`src/rtl/mult_div_unit.sv`:
```
// Iterative signed multiply (radix-2 Booth) / divide (restoring on magnitudes).
// Result lands in HI/LO 33 edges after Start is accepted; divide by zero completes at the next edge.
module mult_div_unit (
    input  logic        clk,
    input  logic        reset,
    input  logic        Start,
    input  logic        Op,
    input  logic [31:0] A,
    input  logic [31:0] B,
    output logic [31:0] HI,
    output logic [31:0] LO,
    output logic        Busy,
    output logic        Done,
    output logic        DivZero,
    output logic [1:0]  o_state
);

    localparam logic [1:0] IDLE   = 2'd0;
    localparam logic [1:0] MULT   = 2'd1;
    localparam logic [1:0] DIV    = 2'd2;
    localparam logic [1:0] FINISH = 2'd3;

    logic [1:0]  r_state;
    logic [5:0]  r_count;
    logic        r_op;
    logic        r_dz;
    logic        r_sign_a;
    logic        r_sign_b;
    logic [31:0] r_opnd;
    logic [32:0] r_acc_hi;
    logic [31:0] r_acc_lo;
    logic        r_booth;
    logic [31:0] r_hi;
    logic [31:0] r_lo;
    logic        r_busy;
    logic        r_done;
    logic        r_divzero;

    logic [31:0] w_a_mag;
    logic [31:0] w_b_mag;
    logic [32:0] w_mcand_ext;
    logic [32:0] w_booth_sum;
    logic [32:0] w_shifted;
    logic [33:0] w_trial;
    logic        w_fits;
    logic [31:0] w_quo_fix;
    logic [31:0] w_rem_fix;

    assign w_a_mag = A[31] ? (32'd0 - A) : A;
    assign w_b_mag = B[31] ? (32'd0 - B) : B;

    // Upper accumulator carries one guard bit so a -2^31 multiplicand cannot overflow.
    assign w_mcand_ext = {r_opnd[31], r_opnd};

    always_comb begin
        w_booth_sum = r_acc_hi;
        case ({r_acc_lo[0], r_booth})
            2'b01:   w_booth_sum = r_acc_hi + w_mcand_ext;
            2'b10:   w_booth_sum = r_acc_hi - w_mcand_ext;
            default: w_booth_sum = r_acc_hi;
        endcase
    end

    // Partial remainder stays below the divisor magnitude, so 32 bits hold it.
    assign w_shifted = {r_acc_hi[31:0], r_acc_lo[31]};
    assign w_trial   = {1'b0, w_shifted} - {2'b00, r_opnd};
    assign w_fits    = ~w_trial[33];

    assign w_quo_fix = (r_sign_a ^ r_sign_b) ? (32'd0 - r_acc_lo) : r_acc_lo;
    assign w_rem_fix = r_sign_a ? (32'd0 - r_acc_hi[31:0]) : r_acc_hi[31:0];

    always_ff @(posedge clk or posedge reset) begin
        if (reset) begin
            r_state   <= IDLE;
            r_count   <= 6'd0;
            r_op      <= 1'b0;
            r_dz      <= 1'b0;
            r_sign_a  <= 1'b0;
            r_sign_b  <= 1'b0;
            r_opnd    <= 32'd0;
            r_acc_hi  <= 33'd0;
            r_acc_lo  <= 32'd0;
            r_booth   <= 1'b0;
            r_hi      <= 32'd0;
            r_lo      <= 32'd0;
            r_busy    <= 1'b0;
            r_done    <= 1'b0;
            r_divzero <= 1'b0;
        end else begin
            r_done    <= 1'b0;
            r_divzero <= 1'b0;
            case (r_state)
                IDLE: begin
                    if (Start) begin
                        r_op     <= Op;
                        r_busy   <= 1'b1;
                        r_count  <= 6'd32;
                        r_sign_a <= A[31];
                        r_sign_b <= B[31];
                        r_acc_hi <= 33'd0;
                        r_booth  <= 1'b0;
                        if (!Op) begin
                            r_opnd   <= A;
                            r_acc_lo <= B;
                            r_dz     <= 1'b0;
                            r_state  <= MULT;
                        end else begin
                            r_opnd   <= w_b_mag;
                            r_acc_lo <= w_a_mag;
                            r_dz     <= (B == 32'd0);
                            r_state  <= (B == 32'd0) ? FINISH : DIV;
                        end
                    end
                end
                MULT: begin
                    r_acc_hi <= {w_booth_sum[32], w_booth_sum[32:1]};
                    r_acc_lo <= {w_booth_sum[0], r_acc_lo[31:1]};
                    r_booth  <= r_acc_lo[0];
                    r_count  <= r_count - 6'd1;
                    if (r_count == 6'd1) r_state <= FINISH;
                end
                DIV: begin
                    r_acc_hi <= w_fits ? {1'b0, w_trial[31:0]} : {1'b0, w_shifted[31:0]};
                    r_acc_lo <= {r_acc_lo[30:0], w_fits};
                    r_count  <= r_count - 6'd1;
                    if (r_count == 6'd1) r_state <= FINISH;
                end
                FINISH: begin
                    r_busy  <= 1'b0;
                    r_done  <= 1'b1;
                    r_state <= IDLE;
                    if (r_dz) begin
                        r_divzero <= 1'b1;
                    end else if (r_op) begin
                        r_hi <= w_rem_fix;
                        r_lo <= w_quo_fix;
                    end else begin
                        r_hi <= r_acc_hi[31:0];
                        r_lo <= r_acc_lo;
                    end
                end
                default: r_state <= IDLE;
            endcase
        end
    end

    assign HI      = r_hi;
    assign LO      = r_lo;
    assign Busy    = r_busy;
    assign Done    = r_done;
    assign DivZero = r_divzero;
    assign o_state = r_state;

endmodule

```
`config.mk`:
```
export PLATFORM = asap7
export DESIGN_NAME = mult_div_unit
export DESIGN_NICKNAME = d
export VERILOG_FILES = /design/src/rtl/mult_div_unit.sv
export SDC_FILE = /design/constraint.sdc
export NUM_CORES = 1
export LEC_CHECK = 0
export BUFFER_PORTS_ARGS = -buffer_cell BUFx2_ASAP7_75t_R
export CORE_MARGIN = 1.5
export CORE_UTILIZATION = 50
export CORNER = BC
export DETAILED_ROUTE_END_ITERATION = 8
export HOLD_SLACK_MARGIN = 5.0
export PLACE_DENSITY = 0.7
export SYNTH_ARGS = -nofsm -noshare
export SYNTH_HDL_FRONTEND = slang
export SYNTH_SLANG_ARGS = --single-unit
```
`constraint.sdc`:
```
# times in ps, capacitances in fF
create_clock -name clk -period 678 [get_ports clk]
set_input_delay 33.9 -clock clk [delete_from_list [all_inputs] [get_ports clk]]
set_output_delay 33.9 -clock clk [all_outputs]
set_load 3 [all_outputs]
```
==> Yosys cells after proc, flatten, opt, wreduce, memory -nomap -nowiden <==
Index checks and enable logic that the tools add are counted.
{ "totals": {"output_inout_bits": 69, "reg_bits": 177, "elab_cells": 77, "inputBits": 68} }
{ "classes": {"muxes": 29, "eq_ne": 8, "bitwise_logic": 3, "n_addsub": 8, "reduce_logical": 14} }
{ "ops": {"columns": ["op", "count"], "rows": [
  ["$mux W32", 10],
  ["$sub A1 B32 Y32 const A", 4],
  ["$pmux W33 S3", 1],
  ["$pmux W32 S3", 1],
  ["$pmux W33 S2", 1],
  ["$sub A33 B32 Y34", 1],
  ["$add A33 B33 Y33", 1],
  ["$mux W33", 1],
  ["$sub A33 B33 Y33", 1],
  ["$logic_not A32 Y1", 1],
  ["$reduce_and A2 Y1", 7],
  ["$pmux W6 S2", 1],
  ["$mux W1", 7],
  ["$eq A2 B2 Y1 const B", 3],
  ["$eq A6 B1 Y1 const B", 1],
  ["$mux W2", 3],
  ["$mux W6", 1],
  ["$pmux W2 S3", 1],
  ["$reduce_bool A2 Y1", 3],
  ["$sub A6 B1 Y6 const B", 1],
  ["$eq A2 B1 Y1 const B", 2],
  ["$pmux W1 S2", 2],
  ["$reduce_bool A3 Y1", 1],
  ["$logic_not A2 Y1", 1],
  ["5 further kinds", 6]
]} }

==> Longest topological paths before layout <==
Gate-level depths: netlist of the first run.
{ "depth": {"word_depth": 5, "depth_mapped": 17, "mapped_depth_nobuf": 16} }

==> Worst setup path before layout of the first run <==
Ideal clock, no wire load.
{ "synth_timing": {"path_type": "register -> register", "from": "reg r_opnd[0]", "to": "reg r_acc_hi[7]", "stages_incl_launch_ff": 18, "setup_ps": 14.7, "period_less_slack_ps": 434.2, "path_slack_ps": 243.8, "required_time_ps": 663.3, "path_buffers": 1, "t_arrival_ps": 419.5, "cell_sequence": "DFFASRHQNx1 -> INVx1 -> NAND2x1 -> FAx1 -> FAx1 -> AND2x2 -> AO221x1 -> NAND3x1 -> NAND2x1 -> AO221x1 -> OA211x2 -> OR4x1 -> AND2x2 -> BUFx2 -> NAND2x1 -> OA21x2 -> AO221x1 -> OA21x2"} }
{ "synth_via": {"elab_chain_len": 3, "elab_cells_between_ends": 6, "cone_classes": "3 x add/sub; 3 x mux"} }
{ "synth_rtl": {"columns": ["element", "line_no", "source"], "rows": [
  ["from (decl)", "29", "logic [31:0] r_opnd;"],
  ["from (signal assigned)", "108", "r_opnd <= w_b_mag;"],
  ["$sub A33 B33 Y33 (tied with other cells)", "59", "2'b10: w_booth_sum = r_acc_hi - w_mcand_ext;"],
  ["$pmux W33 S2 or $mux W32 (tied branches)", "57, 123", null],
  ["$pmux W33 S3 (*)", "92", "case (r_state)"],
  ["to (signal assigned)", "116", "r_acc_hi <= {w_booth_sum[32], w_booth_sum[32:1]};"],
  ["to (signal assigned)", "123", "r_acc_hi <= w_fits ? {1'b0, w_trial[31:0]} : {1'b0, w_shifted[31:0]};"],
  ["to (decl)", "30", "logic [32:0] r_acc_hi;"]
]} }
Mark *: on every way between the ends. The rest lies on a longest branch, timed or not.
A chain may end at the register's enable or synchronous reset.

==> Final worst setup path of the first run <==
{ "layout_timing": {"from": "reg r_opnd[0]", "to": "reg r_acc_hi[20]"} }
The elaborated chain is that of the path after synthesis.

==> results by group, run 1 <==
Run status
  • Outcome: finished clean

Synth
  • Compound-Gate Fraction of Synth Area: 0.279
  • Synth cell types: just over 40
  • Ys Warns: 1
  • Seq cells post-synth: 177
  • Post-synth ARST share: 1.00
  • Most used DFF post-synth: DFFASRHQNx1
  • Largest family of logic cells by synthesized area: compound AO/OA/AOI/OAI gates
  • Simple-gate share of the synthesized area: 0.247
  • XOR/XNOR Fraction of Synth Area: 0.147
  • Adder-cell share of the synthesized area: 0.0161
  • Mapped cell area: about 280 um^2
  • Post-synthesis sequential area ratio: 0.238
  • Syn Inst Count: 2278
  • Syn Area/Cell: between 0.1 and 0.15 um^2

Timing
  • Post-route minimum period: 531 ps
  • RSZ-0062 raised after global routing: false
  • Clock skew: between 10 and 15 ps
  • Setup TNS: 0 ps
  • Max frequency: between 1500 and 2000 MHz
  • Worst-Margin Slew: around 270 ps
  • Fin. max-slew vios: 0
  • Slew headroom: 0.143
  • Final worst-path cycle share: 0.783
  • Final count of hold timing violations: 0
  • Final setup vio count: 0

Worst hold path
  • Hold crit path type: in2reg

CTS
  • Post-CTS setup buffers: 0
  • Clock Pin Slew Worst Setup and Hold Paths: approximately 16 ps
  • Worst skew pair latency: roughly 70 ps
  • Clock buffer depth: 2
  • CTS H-Tree Depth: 4
  • CTS resizes: 0
  • CTS tree: built
  • # clock sinks: approximately 180
  • Root Buffer: BUFx8
  • Total clock buffers created by CTS: 17

Global routing
  • Total gr overflow: 0
  • Vias in the first global route: ~20000
  • Largest net degree at the start of global routing: 87
  • First-pass GRT wire length: around 11000 um
  • Tot GR Track Use: 0.125

Place
  • Gpl congestion: approximately 0.64
  • Input/output buffers: about 140
  • HPWL Detailed: approximately 5700 um
  • Inst Count DP: 2601

Setup path
  • CP max-delay cell: AND2x2
  • Worst Path Arrival: approximately 580 ps
  • Worst Setup Start Kind: flop
  • Crit path max fanout: 24
  • Data required, critical path: about 720 ps
  • Crit. End Element: flop
  • Crit path largest cell delay: about 62 ps
  • Kind of critical path: reg2reg
  • Critical-path cell list: INVx1 > NAND2x1 > FAx1 > FAx1 > AND2x2 > AO221x1 > NAND3x1 > NAND2x1 > AO221x1 > OA211x2 > OR4x1 > AND2x2 > AND2x2 > XNOR2x2 > AO32x1 > OA21x2
  • Most used cell, CP: AND2x2

Routing
  • Per-cell routed wire length: around 2.9 um
  • Drt via density: roughly 8.7
  • Post-DRT Antenna Nets: 0
  • DR iter-0 viols: ~640
  • Residual DRC: 0
  • DRT Pass-1 Iters: 6
  • Total wire length: 7580 um
  • Via count: roughly 23000

Floorplan
  • # rows: between 80 and 90
  • Core ar.: approximately 560 um^2
  • Die area: about 720 um^2
  • Die Ht: 26.7 um
  • I/O pin count: 137
  • Initial core utilization: 0.506
  • Die X: between 20 and 30 um

Cells and area
  • Most frequent cells in the layout: AO21x1 (262), XNOR2x2 (213), DFFASRHQNx1 (177), TIEHIx1 (177), INVx1 (174)
  • # diodes: 0
  • Non-filler cells, final: roughly 2700
  • Area growth, synth to finish: 7.80%
  • Layout cell share with drive strength beyond 1: 0.396
  • Most common cell after layout, fill and taps aside: AO21x1
  • Fin nets: about 2500

Power
  • Logic gate share of total power: 0.763
  • Leak: about 180 nW
  • Int Power: about 3.4 mW
  • Peak supply drop: 0.00558 V
  • Seq pwr share: 0.159
  • Cell area power density: around 20000 nW/um^2
  • Switching share of power: 0.443
  • Sw Pwr: 2.74 mW
  • Clock power frac: 0.078

Job
  • Max Cap Viol: 0
repair_timing:
action / in CTS / in global routing
hold buffers: 15 / 3
hold endpoints to repair: 31 / 6
setup endpoints to repair: 0 / 0
Yosys cell counts (4+ instances only):
| library cell | n | area (um^2) |
|---|---|---|
| AOI22x1 | 7 | 1.02 |
| OA211x2 | 79 | 9.21 |
| INVx1 | 175 | 7.65 |
| OA21x2 | 125 | 12.8 |
| OA221x2 | 4 | 0.933 |
| OR2x2 | 68 | 5.95 |
| NOR3x1 | 8 | 1.28 |
| AO22x1 | 15 | 1.97 |
| OR3x1 | 90 | 7.87 |
| OA22x2 | 12 | 1.75 |
| AO21x1 | 262 | 22.9 |
| MAJx2 | 30 | 3.94 |
| DFFASRHQNx1 | 177 | 67.1 |
| NAND3x1 | 14 | 2.25 |
| AO211x2 | 10 | 2.33 |
| AOI21x1 | 44 | 5.13 |
| AO221x1 | 39 | 5.69 |
| AO222x2 | 13 | 2.27 |
| AO32x1 | 27 | 3.15 |
| AND3x1 | 133 | 11.6 |
| NOR2x1 | 66 | 5.77 |
| OA31x2 | 9 | 1.97 |
| AND2x2 | 167 | 14.6 |
| OR4x1 | 28 | 2.86 |
| BUFx2 | 172 | 12.5 |
| OR5x1 | 10 | 1.17 |
| AO31x2 | 4 | 0.933 |
| NAND2x1 | 109 | 9.54 |
| OAI21x1 | 43 | 5.02 |
| XOR2x2 | 46 | 7.38 |
| AND5x1 | 11 | 1.28 |
| XNOR2x2 | 213 | 34.2 |
| AND4x1 | 54 | 5.51 |
registers in the layout, indices dropped and copies added (netlist names):
signal	cells
LO	32
r_op	1
DivZero	1
r_acc_lo	32
o_state	2
HI	32
r_sign_a	1
r_count	6
Busy	1
r_sign_b	1
r_booth	1
r_dz	1
r_opnd	32
r_acc_hi	33
Done	1
final timing paths:
kind,from,endpoint,slack (ps),depth (start not counted)
max,r_opnd[0],r_acc_hi[20],147,16
min,A[1],r_opnd[1],5,3
max reg2reg,r_opnd[0],r_acc_hi[20],147,16
min reg2reg,r_acc_hi[32],r_acc_hi[32],43,1
max in group asynchronous,reset,r_opnd[27],510,5
min in group asynchronous,reset,LO[16],7,4
power groups by stage:
stage	registers, mW	clock network, mW	logic (mW)
finish	0.984	0.479	4.71
global route	0.996	0.495	4.86
CTS	0.977	0.480	4.68
detailed placement	0.986	0	4.67
global placement	0.981	0	4.63
floorplan	0.785	0	4.38
routing by layer:
layer  routed length [um]  track usage  vias up
M2                   2750        0.303    12700
M4                   1040       0.0369      177
M1                      -            -     8225
M3                   3610        0.248     1830
M7                      9      0.00126        -
M5                    171       0.0212        5
M6                      2            0        4
cells by family after synthesis:
logic type,after synthesis
AO/OA/AOI/OAI,703
XOR/XNOR,259
adder cells (fa/ha/maj),33
buffers and inverters,347
flip-flops,177
other,1
AND/OR/NAND/NOR,758
cell type report:
cell class                 count  area, um^2
sequential                   177        67.1
fill                        2944         253
timing repair buffer         163        12.0
multi-input combinational   1753         195
inverter                     175        7.68
tap                          174        5.07
clock buffer                  17        5.31
clock inverter                15        4.40
tie                          177        7.74
metrics by stage:
step	cell area (um^2)	hold slack (ps)	total power [mW]	util	setup WS (ps)
final	304	4.62	6.18	0.546	147
after global routing	304	5.37	6.35	0.546	140
after CTS	304	5.14	6.14	0.545	159
after detailed placement	293	42.7	5.65	0.526	164
after global placement	293	42.3	5.61	0.526	172
after floorplan	290	40.5	5.16	-	244
worst max-delay path, delay by kind of cell, from the launching register on:
kind	cells	cell delay, ps
buffers and inverters	1	31
XOR/XNOR	1	20
flip-flops	1	56
AND/OR/NAND/NOR	7	218
AO/OA/AOI/OAI	5	112
adder cells (fa/ha/maj)	2	60
(Power assumes the default switching activity.)
==> run 2: changes to the inputs <==
Clock period 678 ps to 542 ps, I/O delays scaled along.
==> results by group, run 2 (synthesis results as in run 1) <==
Run status
  • Outcome: finished clean

Routing
  • Post-DRT Antenna Nets: 0
  • DRT Pass-1 Iters: 4
  • DRT M2 WL: 2730 um
  • Total wire length: between 7000 and 8000 um
  • Drt via density: 8.65
  • Residual DRC: 0
  • Via count: approximately 23000
  • WL M3: ~3700 um
  • DR iter-0 viols: 660
  • Per-cell routed wire length: ~2.9 um
  • M4 WL: 1020 um

Floorplan
  • Initial core utilization: 0.506
  • # rows: slightly below 90
  • Die Ht: 26.7 um
  • Die area: 715 um^2
  • I/O pin count: between 100 and 150
  • Die X: about 27 um
  • Core ar.: between 500 and 600 um^2

Timing
  • Slew headroom: 0.389
  • Final setup vio count: 0
  • Clock skew: 8.44 ps
  • RSZ-0062 raised after global routing: false
  • Max frequency: ~2100 MHz
  • Post-route minimum period: between 400 and 500 ps
  • Fin Hold WS: ~8.9 ps
  • Setup TNS: 0 ps
  • Worst-Margin Slew: around 200 ps
  • Final worst slack: 58.3 ps
  • Final count of hold timing violations: 0
  • Final worst-path cycle share: 0.892
  • Fin. max-slew vios: 0

Cells and area
  • # diodes: 0
  • Final core occ: 0.550
  • Most common cell after layout, fill and taps aside: AO21x1
  • Layout cell share with drive strength beyond 1: 0.404
  • Area growth, synth to finish: 8.64%
  • Final Instance Area: approximately 300 um^2
  • Most frequent cells in the layout: AO21x1 (262), XNOR2x2 (213), DFFASRHQNx1 (177), TIEHIx1 (177), INVx1 (174)
  • Top reg by flops: r_acc_hi
  • Fin nets: 2569
  • Max reg flops: 33
  • Non-filler cells, final: around 2700

CTS
  • Clock buffer depth: 2
  • Clock Pin Slew Worst Setup and Hold Paths: 13 ps
  • Root Buffer: BUFx8
  • CTS H-Tree Depth: 4
  • Total clock buffers created by CTS: 17
  • CTS tree: built
  • # clock sinks: approximately 180
  • Worst skew pair latency: ~66 ps

Power
  • Design Power: a little under 8 mW
  • Seq pwr share: 0.155
  • Sw Pwr: roughly 3.4 mW
  • Clock power frac: 0.076
  • Peak supply drop: 0.00660 V
  • Switching share of power: 0.443
  • Int Power: about 4.3 mW
  • Logic gate share of total power: 0.769
  • Cell area power density: ~25000 nW/um^2
  • Leak: between 150 and 200 nW

Worst hold path
  • Hold Crit Endpoint: r_opnd[31]
  • Hold path depth: 4
  • Worst Hold Launch: B[30]
  • Hold crit path type: in2reg

Place
  • HPWL Detailed: roughly 5800 um
  • Gpl congestion: between 0.6 and 0.7
  • Input/output buffers: 136
  • Inst Count DP: around 2600
  • Setup WS pre-CTS: ~74 ps
  • Placed Area: 294 um^2

Setup path
  • Worst Path Arrival: 530 ps
  • Kind of critical path: reg2reg
  • Data required, critical path: about 590 ps
  • Critical path launch point: r_opnd[0]
  • Crit path max fanout: 24
  • Reg2reg setup slack: between 50 and 60 ps
  • RR Endpoint: r_acc_hi[20]
  • Crit. End Element: flop
  • Critical R2R Launch: r_opnd[0]
  • Worst Setup Start Kind: flop
  • Worst-case reg-to-reg path depth: 16

Global routing
  • First-pass GRT wire length: 11300 um
  • Tot GR Track Use: 0.126
  • Total gr overflow: 0
  • Vias in the first global route: roughly 20000
  • Largest net degree at the start of global routing: 65

Job
  • Max Cap Viol: 0
[run 2: layer usage]
metal | part of all wire | GRT usage | vias up
M1 | - | - | 8293
M2 | 0.36 | 0.299 | 12900
M3 | 0.48 | 0.250 | 1856
M4 | 0.13 | 0.0373 | 188
M5 | 0.028 | 0.0262 | 4
M6 | 0.0017 | 0 | 0
M7 | 0 | 0.00150 | -
[run 2: worst max-delay path by stage]
stage	to	slack, ps
finish	r_acc_hi[20]	58
global route	r_acc_hi[20]	49
CTS	r_acc_hi[20]	67
detailed placement	r_acc_hi[20]	74
global placement	r_acc_hi[20]	80
floorplan	r_acc_hi[7]	108
[run 2: what timing repair did]
| item | 4_1_cts | 5_1_grt |
|---|---|---|
| gates resized for setup | 0 | 0 |
| hold buffers | 36 | 0 |
| hold endpoints to repair | 51 | 0 |
| setup buffers | 0 | 0 |
[run 2: final cells by class]
| cell class | count | area, um^2 |
|---|---|---|
| multi-input cells | 1753 | 195 |
| inverters | 175 | 7.68 |
| repair buffers | 197 | 14.7 |
| well taps | 174 | 5.07 |
| tie cells | 177 | 7.74 |
| flip-flops and latches | 177 | 67.1 |
| clock inverters | 15 | 4.07 |
| clock buffers | 17 | 5.31 |
| fillers | 2994 | 251 |
[run 2: power by group through the flow]
stage | Clock, mW | Sequential (mW) | Combinational, mW
after floorplan | 0 | 0.982 | 5.48
after global placement | 0 | 1.19 | 5.83
after detailed placement | 0 | 1.20 | 5.88
after CTS | 0.592 | 1.19 | 5.90
after global routing | 0.609 | 1.21 | 6.13
final | 0.587 | 1.20 | 5.95
[run 2: critical path: stages (launching register included)]
cell	delay (ps)
DFFASRHQNx1	54
INVx1	30
NAND2x1	13
FAx1	30
FAx1	31
OR2x2	26
AO221x1	26
NAND3x1	19
NAND2x1	13
AO221x1	27
OA211x2	24
OR4x1	29
AND2x2	47
AND2x2	32
XNOR2x2	20
AO32x1	17
OA21x2	16
